The PDK used here is ASAP7 with modified .lib files: the timing, capacitance and power values were changed, while the .lef, .gds and wire RC files are unchanged. All results below are for the modified .lib, and differ from what the original PDK gives.

===== src/rtl/rf_wb_scheduler.sv =====
// Round-robin EXU/LSU writeback arbiter and busy scoreboard for the RV32E register array write port.
// Write reaches the array one cycle after accept; the losing producer is held off through its ready.
module rf_wb_scheduler #(
    parameter int DATA_W  = 32,
    parameter int REG_NUM = 16,
    parameter int IDX_W   = 4
) (
    input  logic              clk,
    input  logic              rst,

    input  logic              issue_valid,
    input  logic [4:0]        issue_rs1,
    input  logic [4:0]        issue_rs2,
    input  logic [4:0]        issue_rd,
    output logic              issue_ready,

    input  logic              exu_wb_valid,
    input  logic [4:0]        exu_wb_rd,
    input  logic [DATA_W-1:0] exu_wb_data,
    output logic              exu_wb_ready,

    input  logic              lsu_wb_valid,
    input  logic [4:0]        lsu_wb_rd,
    input  logic [DATA_W-1:0] lsu_wb_data,
    output logic              lsu_wb_ready,

    input  logic              flush,

    output logic              rf_wen,
    output logic [4:0]        rf_waddr,
    output logic [DATA_W-1:0] rf_wdata,
    output logic              wb_err
);

    typedef struct packed {
        logic [4:0]        rd;
        logic [DATA_W-1:0] dat;
    } wb_t;

    localparam logic SRC_EXU = 1'b0;
    localparam logic SRC_LSU = 1'b1;

    logic [REG_NUM-1:0] r_busy;
    logic               r_rr_last;
    logic               r_wen;
    logic [4:0]         r_waddr;
    logic [DATA_W-1:0]  r_wdata;
    logic               r_err;

    logic [IDX_W-1:0]   w_rs1_idx;
    logic [IDX_W-1:0]   w_rs2_idx;
    logic [IDX_W-1:0]   w_rd_idx;
    logic               w_rs1_busy;
    logic               w_rs2_busy;
    logic               w_rd_busy;
    logic               w_issue_fire;

    logic               w_both_vld;
    logic               w_gnt_exu;
    logic               w_gnt_lsu;
    logic               w_acc;
    wb_t                w_acc_wb;
    logic [IDX_W-1:0]   w_acc_idx;
    logic               w_acc_has_rd;

    logic [REG_NUM-1:0] w_busy_nxt;
    logic               w_unused_hi_bits;

    assign w_rs1_idx = issue_rs1[IDX_W-1:0];
    assign w_rs2_idx = issue_rs2[IDX_W-1:0];
    assign w_rd_idx  = issue_rd[IDX_W-1:0];

    // Index 0 is hard-wired non-busy regardless of the stored bit.
    assign w_rs1_busy = (w_rs1_idx != '0) && r_busy[w_rs1_idx];
    assign w_rs2_busy = (w_rs2_idx != '0) && r_busy[w_rs2_idx];
    assign w_rd_busy  = (w_rd_idx  != '0) && r_busy[w_rd_idx];

    assign issue_ready  = !w_rs1_busy && !w_rs2_busy && !w_rd_busy && !flush && !rst;
    assign w_issue_fire = issue_valid && issue_ready;

    assign w_both_vld = exu_wb_valid && lsu_wb_valid;
    assign w_gnt_exu  = !rst && exu_wb_valid && (!lsu_wb_valid || (r_rr_last == SRC_LSU));
    assign w_gnt_lsu  = !rst && lsu_wb_valid && (!exu_wb_valid || (r_rr_last == SRC_EXU));
    assign w_acc      = w_gnt_exu || w_gnt_lsu;

    assign exu_wb_ready = w_gnt_exu;
    assign lsu_wb_ready = w_gnt_lsu;

    always_comb begin
        w_acc_wb = '0;
        if (w_gnt_exu) begin
            w_acc_wb.rd  = exu_wb_rd;
            w_acc_wb.dat = exu_wb_data;
        end else if (w_gnt_lsu) begin
            w_acc_wb.rd  = lsu_wb_rd;
            w_acc_wb.dat = lsu_wb_data;
        end
    end

    assign w_acc_idx    = w_acc_wb.rd[IDX_W-1:0];
    assign w_acc_has_rd = (w_acc_idx != '0);

    // Clear from the array write first, then the issue set so a set wins on a collision.
    always_comb begin
        w_busy_nxt = r_busy;
        if (flush) begin
            w_busy_nxt = '0;
        end else if (r_wen) begin
            w_busy_nxt[r_waddr[IDX_W-1:0]] = 1'b0;
        end
        if (w_issue_fire && (w_rd_idx != '0)) begin
            w_busy_nxt[w_rd_idx] = 1'b1;
        end
        w_busy_nxt[0] = 1'b0;
    end

    always_ff @(posedge clk) begin
        if (rst) begin
            r_busy    <= '0;
            r_rr_last <= SRC_LSU;
        end else begin
            r_busy <= w_busy_nxt;
            if (w_both_vld) begin
                r_rr_last <= w_gnt_exu ? SRC_EXU : SRC_LSU;
            end
        end
    end

    always_ff @(posedge clk) begin
        if (rst) begin
            r_wen   <= 1'b0;
            r_waddr <= '0;
            r_wdata <= '0;
            r_err   <= 1'b0;
        end else begin
            r_wen <= w_acc && w_acc_has_rd;
            if (w_acc) begin
                r_waddr <= w_acc_wb.rd;
                r_wdata <= w_acc_wb.dat;
                if (w_acc_has_rd && !r_busy[w_acc_idx]) begin
                    r_err <= 1'b1;
                end
            end
        end
    end

    // Masking with rst keeps a write accepted just before reset from reaching the array.
    assign rf_wen   = r_wen && !rst;
    assign rf_waddr = r_waddr;
    assign rf_wdata = r_wdata;
    assign wb_err   = r_err;

    assign w_unused_hi_bits = ^{issue_rs1[4:IDX_W], issue_rs2[4:IDX_W], issue_rd[4:IDX_W]};

endmodule


===== config.mk =====
export PLATFORM = asap7
export DESIGN_NAME = rf_wb_scheduler
export DESIGN_NICKNAME = d
export VERILOG_FILES = /design/src/rtl/rf_wb_scheduler.sv
export SDC_FILE = /design/constraint.sdc
export NUM_CORES = 1
export LEC_CHECK = 0
export BUFFER_PORTS_ARGS = -buffer_cell BUFx2_ASAP7_75t_R
export CAP_MARGIN = 20
export CORE_MARGIN = 1
export CORE_UTILIZATION = 51
export CORNER = TC
export DETAILED_ROUTE_END_ITERATION = 10
export PLACE_DENSITY_LB_ADDON = 0.12
export SLEW_MARGIN = 40
export SYNTH_ARGS = -nofsm -noshare
export SYNTH_HDL_FRONTEND = slang
export SYNTH_SLANG_ARGS = --single-unit
export TC_NLDM_LIB_FILES = /design/modified/asap7sc7p5t_AO_RVT_TT_nldm_211120.lib /design/modified/asap7sc7p5t_INVBUF_RVT_TT_nldm_220122.lib /design/modified/asap7sc7p5t_OA_RVT_TT_nldm_211120.lib /design/modified/asap7sc7p5t_SIMPLE_RVT_TT_nldm_211120.lib /design/modified/asap7sc7p5t_SEQ_RVT_TT_nldm_220123.lib

===== constraint.sdc =====
# times in ps, capacitances in fF
create_clock -name clk -period 680 [get_ports clk]
set_input_delay 136 -clock clk [delete_from_list [all_inputs] [get_ports clk]]
set_output_delay 136 -clock clk [all_outputs]
set_load 0.5 [all_outputs]

===== asap7_excerpts/config.mk =====
# From asap7/config.mk (excerpt)
# A value set with ?= is a default, which the design's own settings replace.
export DONT_USE_CELLS          = *x1p*_ASAP7* *xp*_ASAP7*
export DONT_USE_CELLS          += SDF* ICG*
export IO_PLACER_H             ?= M4
export IO_PLACER_V             ?= M5
export PLACE_DENSITY ?= 0.60
export MIN_ROUTING_LAYER       ?= M2
export MIN_CLK_ROUTING_LAYER   ?= M4
export MAX_ROUTING_LAYER       ?= M7

===== asap7_excerpts/tech.lef =====
# From asap7/lef/asap7_tech_1x_201209.lef (excerpt)
LAYER M1
  TYPE ROUTING ;
  DIRECTION VERTICAL ;
  PITCH 0.036 ;
  WIDTH 0.018 ;
END M1
LAYER M2
  TYPE ROUTING ;
  DIRECTION HORIZONTAL ;
  WIDTH 0.018 ;
  PITCH 0.045 0.036 ;
END M2
LAYER M3
  TYPE ROUTING ;
  DIRECTION VERTICAL ;
  PITCH 0.036 ;
  WIDTH 0.018 ;
END M3
LAYER M4
  TYPE ROUTING ;
  DIRECTION HORIZONTAL ;
  PITCH 0.048 ;
  WIDTH 0.024 ;
END M4
LAYER M5
  TYPE ROUTING ;
  DIRECTION VERTICAL ;
  PITCH 0.048 ;
  WIDTH 0.024 ;
END M5
LAYER M6
  TYPE ROUTING ;
  DIRECTION HORIZONTAL ;
  PITCH 0.064 ;
  WIDTH 0.032 ;
END M6
LAYER M7
  TYPE ROUTING ;
  DIRECTION VERTICAL ;
  PITCH 0.064 ;
  WIDTH 0.032 ;
  TYPE ROUTING ;
  DIRECTION VERTICAL ;
END M7
# From asap7/lef/asap7sc7p5t_28_R_1x_220121a.lef (excerpt)
SITE asap7sc7p5t
  CLASS CORE ;
  SIZE 0.054 BY 0.270 ;
END asap7sc7p5t

===== asap7_excerpts/setRC.tcl =====
# From asap7/setRC.tcl (excerpt)
# Resistance in kohm and capacitance in fF, per um of wire. Final timing uses extracted values instead.
set_layer_rc -layer M2 -resistance 4.62311E-02 -capacitance 1.84542E-01
set_layer_rc -layer M3 -resistance 3.63251E-02 -capacitance 1.53955E-01
set_layer_rc -layer M4 -resistance 2.03083E-02 -capacitance 1.89434E-01
set_layer_rc -layer M5 -resistance 1.93005E-02 -capacitance 1.71593E-01
set_layer_rc -layer M6 -resistance 1.18619E-02 -capacitance 1.76146E-01
set_layer_rc -layer M7 -resistance 1.25311E-02 -capacitance 1.47030E-01
set_wire_rc -signal -resistance 3.23151E-02 -capacitance 1.73323E-01
set_wire_rc -clock -resistance 5.13971E-02 -capacitance 1.44549E-01

===== asap7_excerpts/modified/cells.lib =====
/* Modified .lib (not the original ASAP7 values) */
/* Excerpt of the modified library that the flow read. Cells: for some kinds of gate, the type with
   the most instances after synthesis of run 1. Some cells of the worst setup path after synthesis
   of run 1 are included. Delay tables are given for some arcs of that path, cut to the rows and
   columns near its slews and loads. Further tables are examples, with their first few index points
   only. All files have the units and conditions of the first. Everything else is left out. */
/* /design/modified/asap7sc7p5t_AO_RVT_TT_nldm_211120.lib (modified) */
library (asap7sc7p5t_AO_RVT_TT_nldm_211120) {
  delay_model : table_lookup;
  capacitive_load_unit (1,ff);
  leakage_power_unit : "1pW";
  time_unit : "1ps";
  voltage_unit : "1V";
  nom_voltage : 0.7;
  lu_table_template (delay_template_7x7_x1) {
    variable_1 : input_net_transition;
    variable_2 : total_output_net_capacitance;
  }
  power_lut_template (power_template_7x7_x1) {
    variable_1 : input_transition_time;
    variable_2 : total_output_net_capacitance;
  }
  cell (AO222x2_ASAP7_75t_R) {
    area : 0.17496;
    leakage_power () {
      value : 77.9376;
    }
    pin (Y) {
      direction : output;
      function : "(A1 * A2) + (B1 * B2) + (C1 * C2)";
      internal_power () {
        related_pin : "C2";
        when : "(!A1 * !A2 * !B1 * !B2 * C1)";
        rise_power (power_template_7x7_x1) {
          index_1 ("5, 10");
          index_2 ("1.44, 2.88, 5.76");
          values ( \
            "0.168685, 0.175981, 0.184308", \
            "0.166587, 0.173546, 0.18172" \
          );
        }
      }
    }
    pin (A1) {
      direction : input;
      capacitance : 0.761663;
    }
    pin (A2) {
      direction : input;
      capacitance : 0.715386;
    }
    pin (B1) {
      direction : input;
      capacitance : 0.756713;
    }
    pin (B2) {
      direction : input;
      capacitance : 0.693674;
    }
    pin (C1) {
      direction : input;
      capacitance : 0.81891;
    }
    pin (C2) {
      direction : input;
      capacitance : 0.758644;
    }
  }
  cell (AOI211x1_ASAP7_75t_R) {
    area : 0.17496;
    pin (Y) {
      direction : output;
      function : "(!A1 * !B * !C) + (!A2 * !B * !C)";
      timing () {
        related_pin : "A2";
        timing_sense : negative_unate;
        timing_type : combinational;
        cell_fall (delay_template_7x7_x1) {
          index_1 ("20, 40");
          index_2 ("2.88, 5.76, 11.52");
          values ( \
            "48.2592, 72.8498, 122.232", \
            "58.2037, 83.1176, 132.091" \
          );
        }
      }
    }
    pin (A1) {
      direction : input;
      capacitance : 1.14168;
    }
    pin (A2) {
      direction : input;
      capacitance : 1.25803;
    }
    pin (B) {
      direction : input;
      capacitance : 1.22413;
    }
    pin (C) {
      direction : input;
      capacitance : 1.34022;
    }
  }
}
/* /design/modified/asap7sc7p5t_INVBUF_RVT_TT_nldm_220122.lib (modified) */
library (asap7sc7p5t_INVBUF_RVT_TT_nldm_211120) {
  lu_table_template (delay_template_7x7_x1) {
    variable_1 : input_net_transition;
    variable_2 : total_output_net_capacitance;
  }
  cell (BUFx2_ASAP7_75t_R) {
    area : 0.0729;
    leakage_power () {
      value : 65.4845;
    }
    pin (Y) {
      direction : output;
      function : "A";
    }
    pin (A) {
      direction : input;
      capacitance : 0.486194;
    }
  }
  cell (BUFx6f_ASAP7_75t_R) {
    area : 0.1458;
    pin (Y) {
      direction : output;
      function : "A";
      timing () {
        related_pin : "A";
        timing_sense : positive_unate;
        timing_type : combinational;
        cell_fall (delay_template_7x7_x1) {
          index_1 ("5, 10, 20");
          index_2 ("5.76, 11.52");
          values ( \
            "24.0787, 29.0793", \
            "26.5151, 31.5258", \
            "31.2269, 36.2381" \
          );
        }
      }
    }
    pin (A) {
      direction : input;
      capacitance : 1.09461;
    }
  }
  cell (INVx1_ASAP7_75t_R) {
    area : 0.04374;
    leakage_power () {
      value : 22.5099;
    }
    pin (Y) {
      direction : output;
      function : "!A";
      timing () {
        related_pin : "A";
        timing_sense : negative_unate;
        timing_type : combinational;
        cell_rise (delay_template_7x7_x1) {
          index_1 ("5, 10, 20");
          index_2 ("1.44, 2.88");
          values ( \
            "18.0095, 28.5032", \
            "21.2571, 31.6826", \
            "27.9415, 38.7312" \
          );
        }
      }
    }
    pin (A) {
      direction : input;
      capacitance : 0.843102;
    }
  }
}
/* /design/modified/asap7sc7p5t_OA_RVT_TT_nldm_211120.lib (modified) */
library (asap7sc7p5t_OA_RVT_TT_nldm_211120) {
  lu_table_template (delay_template_7x7_x1) {
    variable_1 : input_net_transition;
    variable_2 : total_output_net_capacitance;
  }
  cell (OA211x2_ASAP7_75t_R) {
    area : 0.11664;
    leakage_power () {
      value : 61.7939;
    }
    pin (Y) {
      direction : output;
      function : "(A1 * B * C) + (A2 * B * C)";
      timing () {
        related_pin : "A1";
        timing_sense : positive_unate;
        timing_type : combinational;
        cell_rise (delay_template_7x7_x1) {
          index_1 ("5, 10");
          index_2 ("1.44, 2.88");
          values ( \
            "41.4182, 48.0097", \
            "43.6366, 50.2364" \
          );
        }
      }
    }
    pin (A1) {
      direction : input;
      capacitance : 0.47833;
    }
    pin (A2) {
      direction : input;
      capacitance : 0.50657;
    }
    pin (B) {
      direction : input;
      capacitance : 0.385936;
    }
    pin (C) {
      direction : input;
      capacitance : 0.396365;
    }
  }
}
/* /design/modified/asap7sc7p5t_SIMPLE_RVT_TT_nldm_211120.lib (modified) */
library (asap7sc7p5t_SIMPLE_RVT_TT_nldm_211120) {
  lu_table_template (delay_template_7x7_x1) {
    variable_1 : input_net_transition;
    variable_2 : total_output_net_capacitance;
  }
  power_lut_template (power_template_7x7_x1) {
    variable_1 : input_transition_time;
    variable_2 : total_output_net_capacitance;
  }
  cell (AND2x2_ASAP7_75t_R) {
    area : 0.08748;
    leakage_power () {
      value : 95.863;
    }
    pin (Y) {
      direction : output;
      function : "(A * B)";
      timing () {
        related_pin : "A";
        timing_sense : positive_unate;
        timing_type : combinational;
        cell_fall (delay_template_7x7_x1) {
          index_1 ("40, 80, 160");
          index_2 ("1.44, 2.88");
          values ( \
            "60.2732, 66.292", \
            "78.978, 85.4409", \
            "105.326, 112.479" \
          );
        }
      }
      internal_power () {
        related_pin : "B";
        rise_power (power_template_7x7_x1) {
          index_1 ("5, 10, 20");
          index_2 ("1.44, 2.88, 5.76");
          values ( \
            "0.122568, 0.128117, 0.133799", \
            "0.120201, 0.125688, 0.131501", \
            "0.115936, 0.119121, 0.12419" \
          );
        }
      }
    }
    pin (A) {
      direction : input;
      capacitance : 0.657323;
    }
    pin (B) {
      direction : input;
      capacitance : 0.715798;
    }
  }
  cell (AND3x1_ASAP7_75t_R) {
    area : 0.08748;
    pin (Y) {
      direction : output;
      function : "(A * B * C)";
      timing () {
        related_pin : "C";
        timing_sense : positive_unate;
        timing_type : combinational;
        cell_rise (delay_template_7x7_x1) {
          index_1 ("40, 80");
          index_2 ("0.72, 1.44, 2.88");
          values ( \
            "54.4029, 61.5922, 73.8917", \
            "62.7585, 70.0986, 82.6269" \
          );
        }
      }
    }
    pin (A) {
      direction : input;
      capacitance : 0.802067;
    }
    pin (B) {
      direction : input;
      capacitance : 0.7521;
    }
    pin (C) {
      direction : input;
      capacitance : 0.751114;
    }
  }
  cell (NAND2x1_ASAP7_75t_R) {
    area : 0.08748;
    leakage_power () {
      value : 52.0042;
    }
    pin (Y) {
      direction : output;
      function : "(!A) + (!B)";
      timing () {
        related_pin : "A";
        timing_sense : negative_unate;
        timing_type : combinational;
        cell_rise (delay_template_7x7_x1) {
          index_1 ("5, 10, 20");
          index_2 ("0.72, 1.44");
          values ( \
            "14.2166, 18.2776", \
            "16.5667, 20.761", \
            "21.5785, 25.6937" \
          );
        }
      }
    }
    pin (A) {
      direction : input;
      capacitance : 1.30704;
    }
    pin (B) {
      direction : input;
      capacitance : 1.30724;
    }
  }
  cell (NOR2x1_ASAP7_75t_R) {
    area : 0.08748;
    leakage_power () {
      value : 28.722;
    }
    pin (Y) {
      direction : output;
      function : "(!A * !B)";
      timing () {
        related_pin : "A";
        timing_sense : negative_unate;
        timing_type : combinational;
        cell_rise (delay_template_7x7_x1) {
          index_1 ("5, 10");
          index_2 ("0.72, 1.44");
          values ( \
            "15.7635, 20.5287", \
            "18.3173, 23.1201" \
          );
        }
      }
    }
    pin (A) {
      direction : input;
      capacitance : 1.15156;
    }
    pin (B) {
      direction : input;
      capacitance : 1.16976;
    }
  }
  cell (OR3x1_ASAP7_75t_R) {
    area : 0.08748;
    leakage_power () {
      value : 65.1991;
    }
    pin (Y) {
      direction : output;
      function : "(A) + (B) + (C)";
      timing () {
        related_pin : "A";
        timing_sense : positive_unate;
        timing_type : combinational;
        cell_rise (delay_template_7x7_x1) {
          index_1 ("5, 10");
          index_2 ("0.72, 1.44, 2.88");
          values ( \
            "17.2961, 21.2745, 28.8349", \
            "19.4745, 23.4454, 31.0177" \
          );
        }
      }
    }
    pin (A) {
      direction : input;
      capacitance : 0.67432;
    }
    pin (B) {
      direction : input;
      capacitance : 0.630491;
    }
    pin (C) {
      direction : input;
      capacitance : 0.630817;
    }
  }
  cell (XNOR2x2_ASAP7_75t_R) {
    area : 0.16038;
    leakage_power () {
      value : 118.269;
    }
    pin (Y) {
      direction : output;
      function : "(A * B) + (!A * !B)";
      timing () {
        related_pin : "A";
        timing_sense : positive_unate;
        timing_type : combinational;
        when : "B";
        cell_rise (delay_template_7x7_x1) {
          index_1 ("5, 10, 20");
          index_2 ("1.44, 2.88, 5.76");
          values ( \
            "29.4942, 34.4718, 43.0199", \
            "31.0493, 36.0262, 44.576", \
            "34.0773, 39.0377, 47.5556" \
          );
        }
      }
    }
    pin (A) {
      direction : input;
      capacitance : 0.914296;
    }
    pin (B) {
      direction : input;
      capacitance : 0.883927;
    }
  }
}
/* /design/modified/asap7sc7p5t_SEQ_RVT_TT_nldm_220123.lib (modified) */
library (asap7sc7p5t_SEQ_RVT_TT_nldm_220123) {
  lu_table_template (delay_template_7x7) {
    variable_1 : input_net_transition;
    variable_2 : total_output_net_capacitance;
  }
  power_lut_template (passive_power_template_7x1) {
    variable_1 : input_transition_time;
  }
  cell (DFFHQNx1_ASAP7_75t_R) {
    area : 0.2916;
    leakage_power () {
      value : 101.084;
    }
    pin (QN) {
      direction : output;
      function : "IQN";
      timing () {
        related_pin : "CLK";
        timing_sense : non_unate;
        timing_type : rising_edge;
        cell_rise (delay_template_7x7) {
          index_1 ("5, 10, 20");
          index_2 ("0.72, 1.44");
          values ( \
            "62.3578, 68.8388", \
            "64.653, 71.1413", \
            "68.9866, 75.4767" \
          );
        }
      }
    }
    pin (CLK) {
      direction : input;
      capacitance : 0.631399;
      internal_power () {
        when : "(!D * !QN)";
        fall_power (passive_power_template_7x1) {
          index_1 ("5, 10");
          values ( \
            "0.45907, 0.456324" \
          );
        }
      }
    }
    pin (D) {
      direction : input;
      capacitance : 0.743233;
    }
    ff (IQN,IQNN) {
      clocked_on : "CLK";
      next_state : "!D";
    }
  }
}

Results with the modified .lib:
## Use of the excerpt's cells after synthesis of run 1

Cells by type:

| library cell | count | area (um^2) |
|---|---|---|
| INVx1 | 70 | 3.062 |
| DFFHQNx1 | 55 | 16.038 |
| AND2x2 | 45 | 3.937 |
| OA211x2 | 33 | 3.849 |
| AO222x2 | 30 | 5.249 |
| NAND2x1 | 30 | 2.624 |
| BUFx2 | 25 | 1.822 |
| OR3x1 | 17 | 1.487 |
| AND3x1 | 10 | 0.875 |
| AOI211x1 | 6 | 1.050 |
| BUFx6f | 4 | 0.583 |
| NOR2x1 | 2 | 0.175 |
| XNOR2x2 | 1 | 0.160 |
| types not in the excerpt (19) | 66 | 7.188 |
| all cells | 394 | 48.099 |

## Worst setup path after synthesis of run 1, arc by arc

No wires, ideal clock.

| launch | value |
|---|---|
| kind | input-to-output |
| arrival at the input port | 136.0 ps |

Arcs:

| library cell | timing arc | transitions | input slew (ps) | fanout | load (fF) | arc delay (ps) | output arrival (ps) |
|---|---|---|---|---|---|---|---|
| BUFx6f | A->Y | fall->fall | 0.0 | 6 | 7.63 | 23.3 | 159.3 |
| BUFx6f | A->Y | fall->fall | 17.8 | 10 | 6.43 | 30.8 | 190.0 |
| INVx1 | A->Y | fall->rise | 16.1 | 4 | 2.81 | 35.5 | 225.5 |
| AND3x1 | C->Y | rise->rise | 51.2 | 1 | 0.79 | 57.5 | 283.0 |
| AO21x1 | A2->Y | rise->rise | 27.4 | 1 | 1.24 | 37.6 | 320.6 |
| AOI211x1 | A2->Y | rise->fall | 24.7 | 6 | 3.96 | 59.9 | 380.4 |
| AND2x2 | A->Y | fall->fall | 97.3 | 1 | 0.50 | 80.4 | 460.8 |

| end of the path | value |
|---|---|
| arrival | 460.8 ps |
| data required time | 544.0 ps |
| setup slack | 83.2 ps |

Results with the modified .lib:
==> impl_metrics.toml, run 1 <==
[status]
status = "completed"

[synth]
synth-seq-cells = 55
avgSynthCellArea_um2 = 0.122
syn_inst = 394
synthArstFlopShare = 0
ys_types = 32
yosysSeqAreaShare = 0.333
yosys.area.top_type = "DFFHQNx1"
synthesis.area_um2 = 48.1
yosysWarnings = 1
synthFlopType = "DFFHQNx1"
netlist.area_leader.share = 0.333
syn_nets = 489
synthTopCellsByArea = "DFFHQNx1 33%, AO222x2 11%, AND2x2 8.2%"

[detailed_routing]
drc = 0
ant_nets = 0
drtIter0Drc = 142
vias_per_cell = 7.27
wl_per_cell_um = 2.07
first_pass_iters = 3
vias = 4245
wirelength_um = 1210

[sta]
fin_crit_sh = 0.980
fin_setup_tns_ps = 0
finalHoldViolCount = 0
fin_skew_ps = 11.4
rsz0062_at_grt = "no"
final-setup-viol-count = 0
fin_crit_ps = 666
tightest_slew_ps = 159
maxSlewViolCount = 0
max_freq_mhz = 1500
slew_headroom = 0.504

[worst_setup_path]
crit_chain = "AND2x2, AO21x1, OR4x1, NAND2x1, NOR3x1, AND2x2, BUFx2"
crit_path_top_delay_cell = "DFFHQNx2"
critPathCaptureType = "output pin"
r2r-end = "r_busy[13]"
reg2reg_depth = 8
crit_fanout = 5
worstPathArrival_ps = 530
worstReg2RegStart = "r_busy[7]"
reg2reg_slack_ps = 94
slowest_delay_ps = 125
crit_path_start_kind = "register"
required_ps = 544
critPathKind = "reg -> out"
crit_top_cell = "AND2x2"

[power_and_ir_drop]
vdd_drop_max_mv = 1.10
p_leak_nw = 24.5
p_per_area_nw_per_um2 = 3250

[clock_tree]
cts-buffers-inserted = 5
clk_latency_ps = 93
clockBufferDepth = 2
root_buffer = "BUFx2"
clkSlewWorstSetupHoldPaths_ps = 92
htreeDepth = 2
clkSinkCount = 55
cts_tree = "done"

[final_layout]
syn2layout_area_growth_pct = 22.3
antenna_cells = 0
fin_util = 0.644
drive_above_1_share = 0.545
fin_nets = 608

[worst_hold_path]
worstHoldEndpoint = "rf_wdata[26]"
holdPathStages = 2
hold_class = "in -> reg"
worstHoldStart = "rst"

[grt]
grt_pass1_vias = 3980
grt_max_degree = 43
grt_pass1_wl_um = 1870
grt_overflow_total = 0
track_usage = 0.105

[die]
die_y_um = 11.7
core_area_um2 = 91.3
die_x_um = 11.7
initial_core_util = 0.527
die-area_um2 = 137
core.rowCount = 35
io_pins = 137

[job]
max_cap_violations = 0

[placed_design]
portBuffers = 133
post-dp-hpwl_um = 948
routabilityCongestion = 0.554
cell usage after synthesis, drive strengths merged, types with 8 or more instances:
| cell type | number |
|---|---|
| INV | 72 |
| DFFHQN | 55 |
| AND2 | 45 |
| BUF | 36 |
| OA211 | 33 |
| AO222 | 30 |
| NAND2 | 30 |
| AO21 | 17 |
| OR3 | 17 |
| AND3 | 10 |
| AO32 | 8 |
timing repair:
item | in CTS | in global routing
hold endpoints to repair | 0 | 0
setup buffers | 0 | 3
resized for setup | 0 | 1
hold buffers | 0 | 0
endpoints found under the setup margin | 0 | 1
report_power, final:
part	total [mW]	internal [mW]	switching, mW
registers	0.0857	0.0820	0.00375
logic	0.0543	0.0247	0.0296
clock network	0.0514	0.00800	0.0434
per-layer routing:
layer / up-vias / global-route usage / routed length, µm
M1: 1640 / - / -
M2: 2175 / 0.235 / 449
M3: 341 / 0.193 / 504
M4: 89 / 0.0388 / 146
M5: 0 / 0.0502 / 107
M6: 0 / 0 / 0
M7: - / 0 / 0
critical path: cells and delay by family (launching register included):
family	cells	cell delay, ps
AO/OA/AOI/OAI	1	36
flip-flops	1	125
buffers and inverters	1	28
AND/OR/NAND/NOR	5	247
state kept, by name (all words and copies together) (netlist names):
name and cells:
r_busy 15, r_rr_last 1, r_wen 1, rf_waddr 5
rf_wdata 32, wb_err 1
per-stage QoR:
step / area, µm² / hold slack (ps) / power (mW) / worst slack [ps] / std cells
floorplan: 48.1 / 89.0 / 0.128 / 83.2 / 394
global placement: 57.9 / 91.9 / 0.142 / 17.2 / 573
detailed placement: 57.9 / 91.9 / 0.142 / 18.3 / 573
CTS: 58.6 / 72.4 / 0.192 / 6.33 / 581
global route: 58.8 / 69.8 / 0.198 / 0.131 / 584
finish: 58.8 / 74.3 / 0.191 / 13.9 / 584
final cells by class:
| cell class | instances | area [µm²] |
|---|---|---|
| Fill cell | 541 | 32.5 |
| Multi-Input combinational cell | 231 | 25.9 |
| Sequential cell | 55 | 16.1 |
| Timing Repair Buffer | 148 | 11.0 |
| Inverter | 72 | 3.19 |
| Tap cell | 70 | 2.04 |
| Clock buffer | 5 | 0.365 |
| Clock inverter | 3 | 0.335 |
how the worst max path moves through the flow:
stage,from,to,slack [ps],cells after the start
final,r_busy[3],issue_ready,14,7
after global routing,r_busy[3],issue_ready,0.1,7
after CTS,r_busy[3],issue_ready,6,7
after detailed placement,issue_rs1[0],r_busy[13],18,9
after global placement,issue_rs1[0],r_busy[14],17,9
after floorplan,issue_rd[0],issue_ready,83,7
cells in the final DEF (no fill, tap or decap), types with 8 or more instances in the layout:
cell type,instances
BUFx2,138
INVx1,70
DFFHQNx1,54
AND2x2,45
OA211x2,33
NAND2x1,30
AO222x2,30
AO21x1,17
OR3x1,17
BUFx3,15
AND3x1,10
AO32x1,8
cells by family (layout without fill, tap and decap cells):
group | after synthesis | count (layout) | share of synthesized area
simple gates | 118 | 118 | 0.221
compound gates | 112 | 112 | 0.313
xor+xnor | 1 | 1 | 0.00333
flops | 55 | 55 | 0.333
buf+inv | 108 | 228 | 0.129
Power figures use the tool's default switching activity.
==> inputs of run 2 (changes only) <==
- ABC_AREA: not set -> 1
- CELL_PAD_IN_SITES_DETAIL_PLACEMENT: not set -> 1
- CELL_PAD_IN_SITES_GLOBAL_PLACEMENT: not set -> 2
- CORE_UTILIZATION: 51 -> 31
Results with the modified .lib:
==> run 2 against run 1 <==
Against the previous run:
- synthesized cell count increased by 33%
- critical endpoint unchanged
- register-to-register slack worse by 44 ps
- wire length increased by 28%
- combinational power increased by 20%
- via count up 11%
- power is 7.8% higher
- worst hold slack better by 22 ps
==> impl_metrics.toml, run 2 <==
[die]
die_x_um = 15.5
die_y_um = 15.5
core.rowCount = 49
initial_core_util = 0.319
io_pins = 137
core_area_um2 = 178
die-area_um2 = 241

[detailed_routing]
wl_m2_um = 619
first_pass_iters = 3
wirelength_um = 1550
ant_nets = 0
m3_length_um = 717
vias_per_cell = 6.35
wl_per_cell_um = 2.09
drc = 0
dr_wl_m4_um = 127
vias = 4718
drtIter0Drc = 148

[worst_setup_path]
crit_chain = "INVx1, NAND2x1, AOI21x1, OAI21x1, NOR2x1, NOR2x1, NAND2x1, NOR2x1, BUFx2"
critPathCaptureType = "output pin"
crit_path_start_kind = "register"
r2r-end = "wb_err"
reg2reg_slack_ps = 51
crit_top_cell = "NOR2x1"
required_ps = 544
critPathKind = "reg -> out"
slowest_delay_ps = 86
crit_path_top_delay_cell = "DFFHQNx1"
startpoint = "r_busy[3]"
crit_fanout = 4
crit_path_end = "issue_ready"
worstReg2RegStart = "r_rr_last"
worstPathArrival_ps = 509
reg2reg_depth = 10

[grt]
grt_pass1_vias = 4837
grt_pass1_wl_um = 2410
grt_overflow_total = 0
grt_max_degree = 27
track_usage = 0.0779

[synth]
ys_types = 31
synth-seq-cells = 55
yosys.area.top_type = "DFFHQNx1"
yosysMostFrequentCell = "INVx1"
synthTopCellsByCount = "103 x INVx1, 60 x NAND2x1, 55 x DFFHQNx1"
netlist.area_leader.share = 0.283
synthesis.area_um2 = 56.7
synthTopCellsByArea = "DFFHQNx1 28%, NAND2x1 9.3%, INVx1 7.9%"
synthArstFlopShare = 0
syn_nets = 620
avgSynthCellArea_um2 = 0.108
synthFlopType = "DFFHQNx1"
yosysSeqAreaShare = 0.283
yosysWarnings = 1
syn_inst = 525

[final_layout]
fill_cells = 1234
syn2layout_area_growth_pct = 21.5
fin_nets = 739
fin_cells = 743
fin_util = 0.387
mostFrequentLayoutCells = "133 x BUFx2, 100 x INVx1, 60 x NAND2x1"
drive_above_1_share = 0.307
antenna_cells = 0
ff_latch_area_um2 = 16.0
multi_input_area_um2 = 32.2
layout_commonest_cell = "BUFx2"
design_area_um2 = 68.9
largest_register_ffs = 32

[sta]
slew_headroom = 0.466
finalHoldViolCount = 0
fin_setup_tns_ps = 0
fin_crit_ps = 645
timing.hold.ws_ps = 96.2
maxSlewViolCount = 0
fin_crit_sh = 0.949
max_freq_mhz = 1550
tightest_slew_ps = 171
final-setup-viol-count = 0
rsz0062_at_grt = "no"
fin_skew_ps = 7.66
setup_slack_ps = 34.7

[placed_design]
post-dp-hpwl_um = 1260
placed_area_um2 = 67.7
pre_cts_slack_ps = -34.3
portBuffers = 133
dpl.cell_count = 735
routabilityCongestion = 0.588

[power_and_ir_drop]
fin_total_pwr_mw = 0.206
sequentialPowerShare = 0.409
switching_share = 0.425
internal_power_mw = 0.119
p_sw_mw = 0.0877
pwr-share-comb = 0.315
p_per_area_nw_per_um2 = 2990
vdd_drop_max_mv = 1.08
clkPwrFrac = 0.276
p_leak_nw = 27.0

[job]
max_cap_violations = 0

[clock_tree]
clkSlewWorstSetupHoldPaths_ps = 50
cts-buffers-inserted = 5
htreeDepth = 2
clk_latency_ps = 90
cts_tree = "done"
root_buffer = "BUFx4"
post_cts_resized = 0
clockBufferDepth = 2
clkSinkCount = 55
hold_buffers = 0
postCtsSetupBuffers = 0

[worst_hold_path]
holdPathStages = 2
hold_class = "reg -> reg"

[status]
status = "completed"
-- run 2: how the worst min path moves through the flow --
stage	end	start
global route	rf_wdata[19]	exu_wb_data[19]
CTS	r_busy[3]	r_busy[3]
global placement	r_busy[3]	r_busy[3]
floorplan	r_busy[3]	r_busy[3]
finish	r_busy[3]	r_busy[3]
detailed placement	r_busy[3]	r_busy[3]
-- run 2: critical path: cells and delay by family, from the launching register on --
kind	cells	cell delay, ps
DFF	1	86
buffers and inverters	2	114
AOI/OAI and AO/OA	2	55
and+or+nand+nor	5	165
-- run 2: power groups by stage --
stage	sequential [mW]	combinational, mW	clock, mW
floorplan	0.0864	0.0499	0
global placement	0.0878	0.0651	0
detailed placement	0.0878	0.0656	0
CTS	0.0843	0.0658	0.0584
global route	0.0846	0.0689	0.0609
finish	0.0843	0.0650	0.0570
-- run 2: area by class of cell --
class | instances | area share
well taps | 98 | 0.0415
clock buffers | 6 | 0.0104
flip-flops and latches | 55 | 0.233
multi-input cells | 319 | 0.467
repair buffers | 154 | 0.169
inverters | 109 | 0.0726
clock inverters | 2 | 0.00656
-- run 2: kinds of logic (layout without fill, tap and decap cells) --
group,after synthesis,count (layout),share of synthesized area
buf+inv,151,271,0.150
simple gates,168,168,0.276
flops,55,55,0.283
compound gates,151,151,0.292
-- run 2: per-layer routing --
layer,vias up,GRT usage,share of wire
M7,-,0,0
M6,0,0,0
M5,0,0.0288,0.056
M4,87,0.0370,0.082
M3,199,0.152,0.46
M2,2468,0.163,0.40
M1,1964,-,-
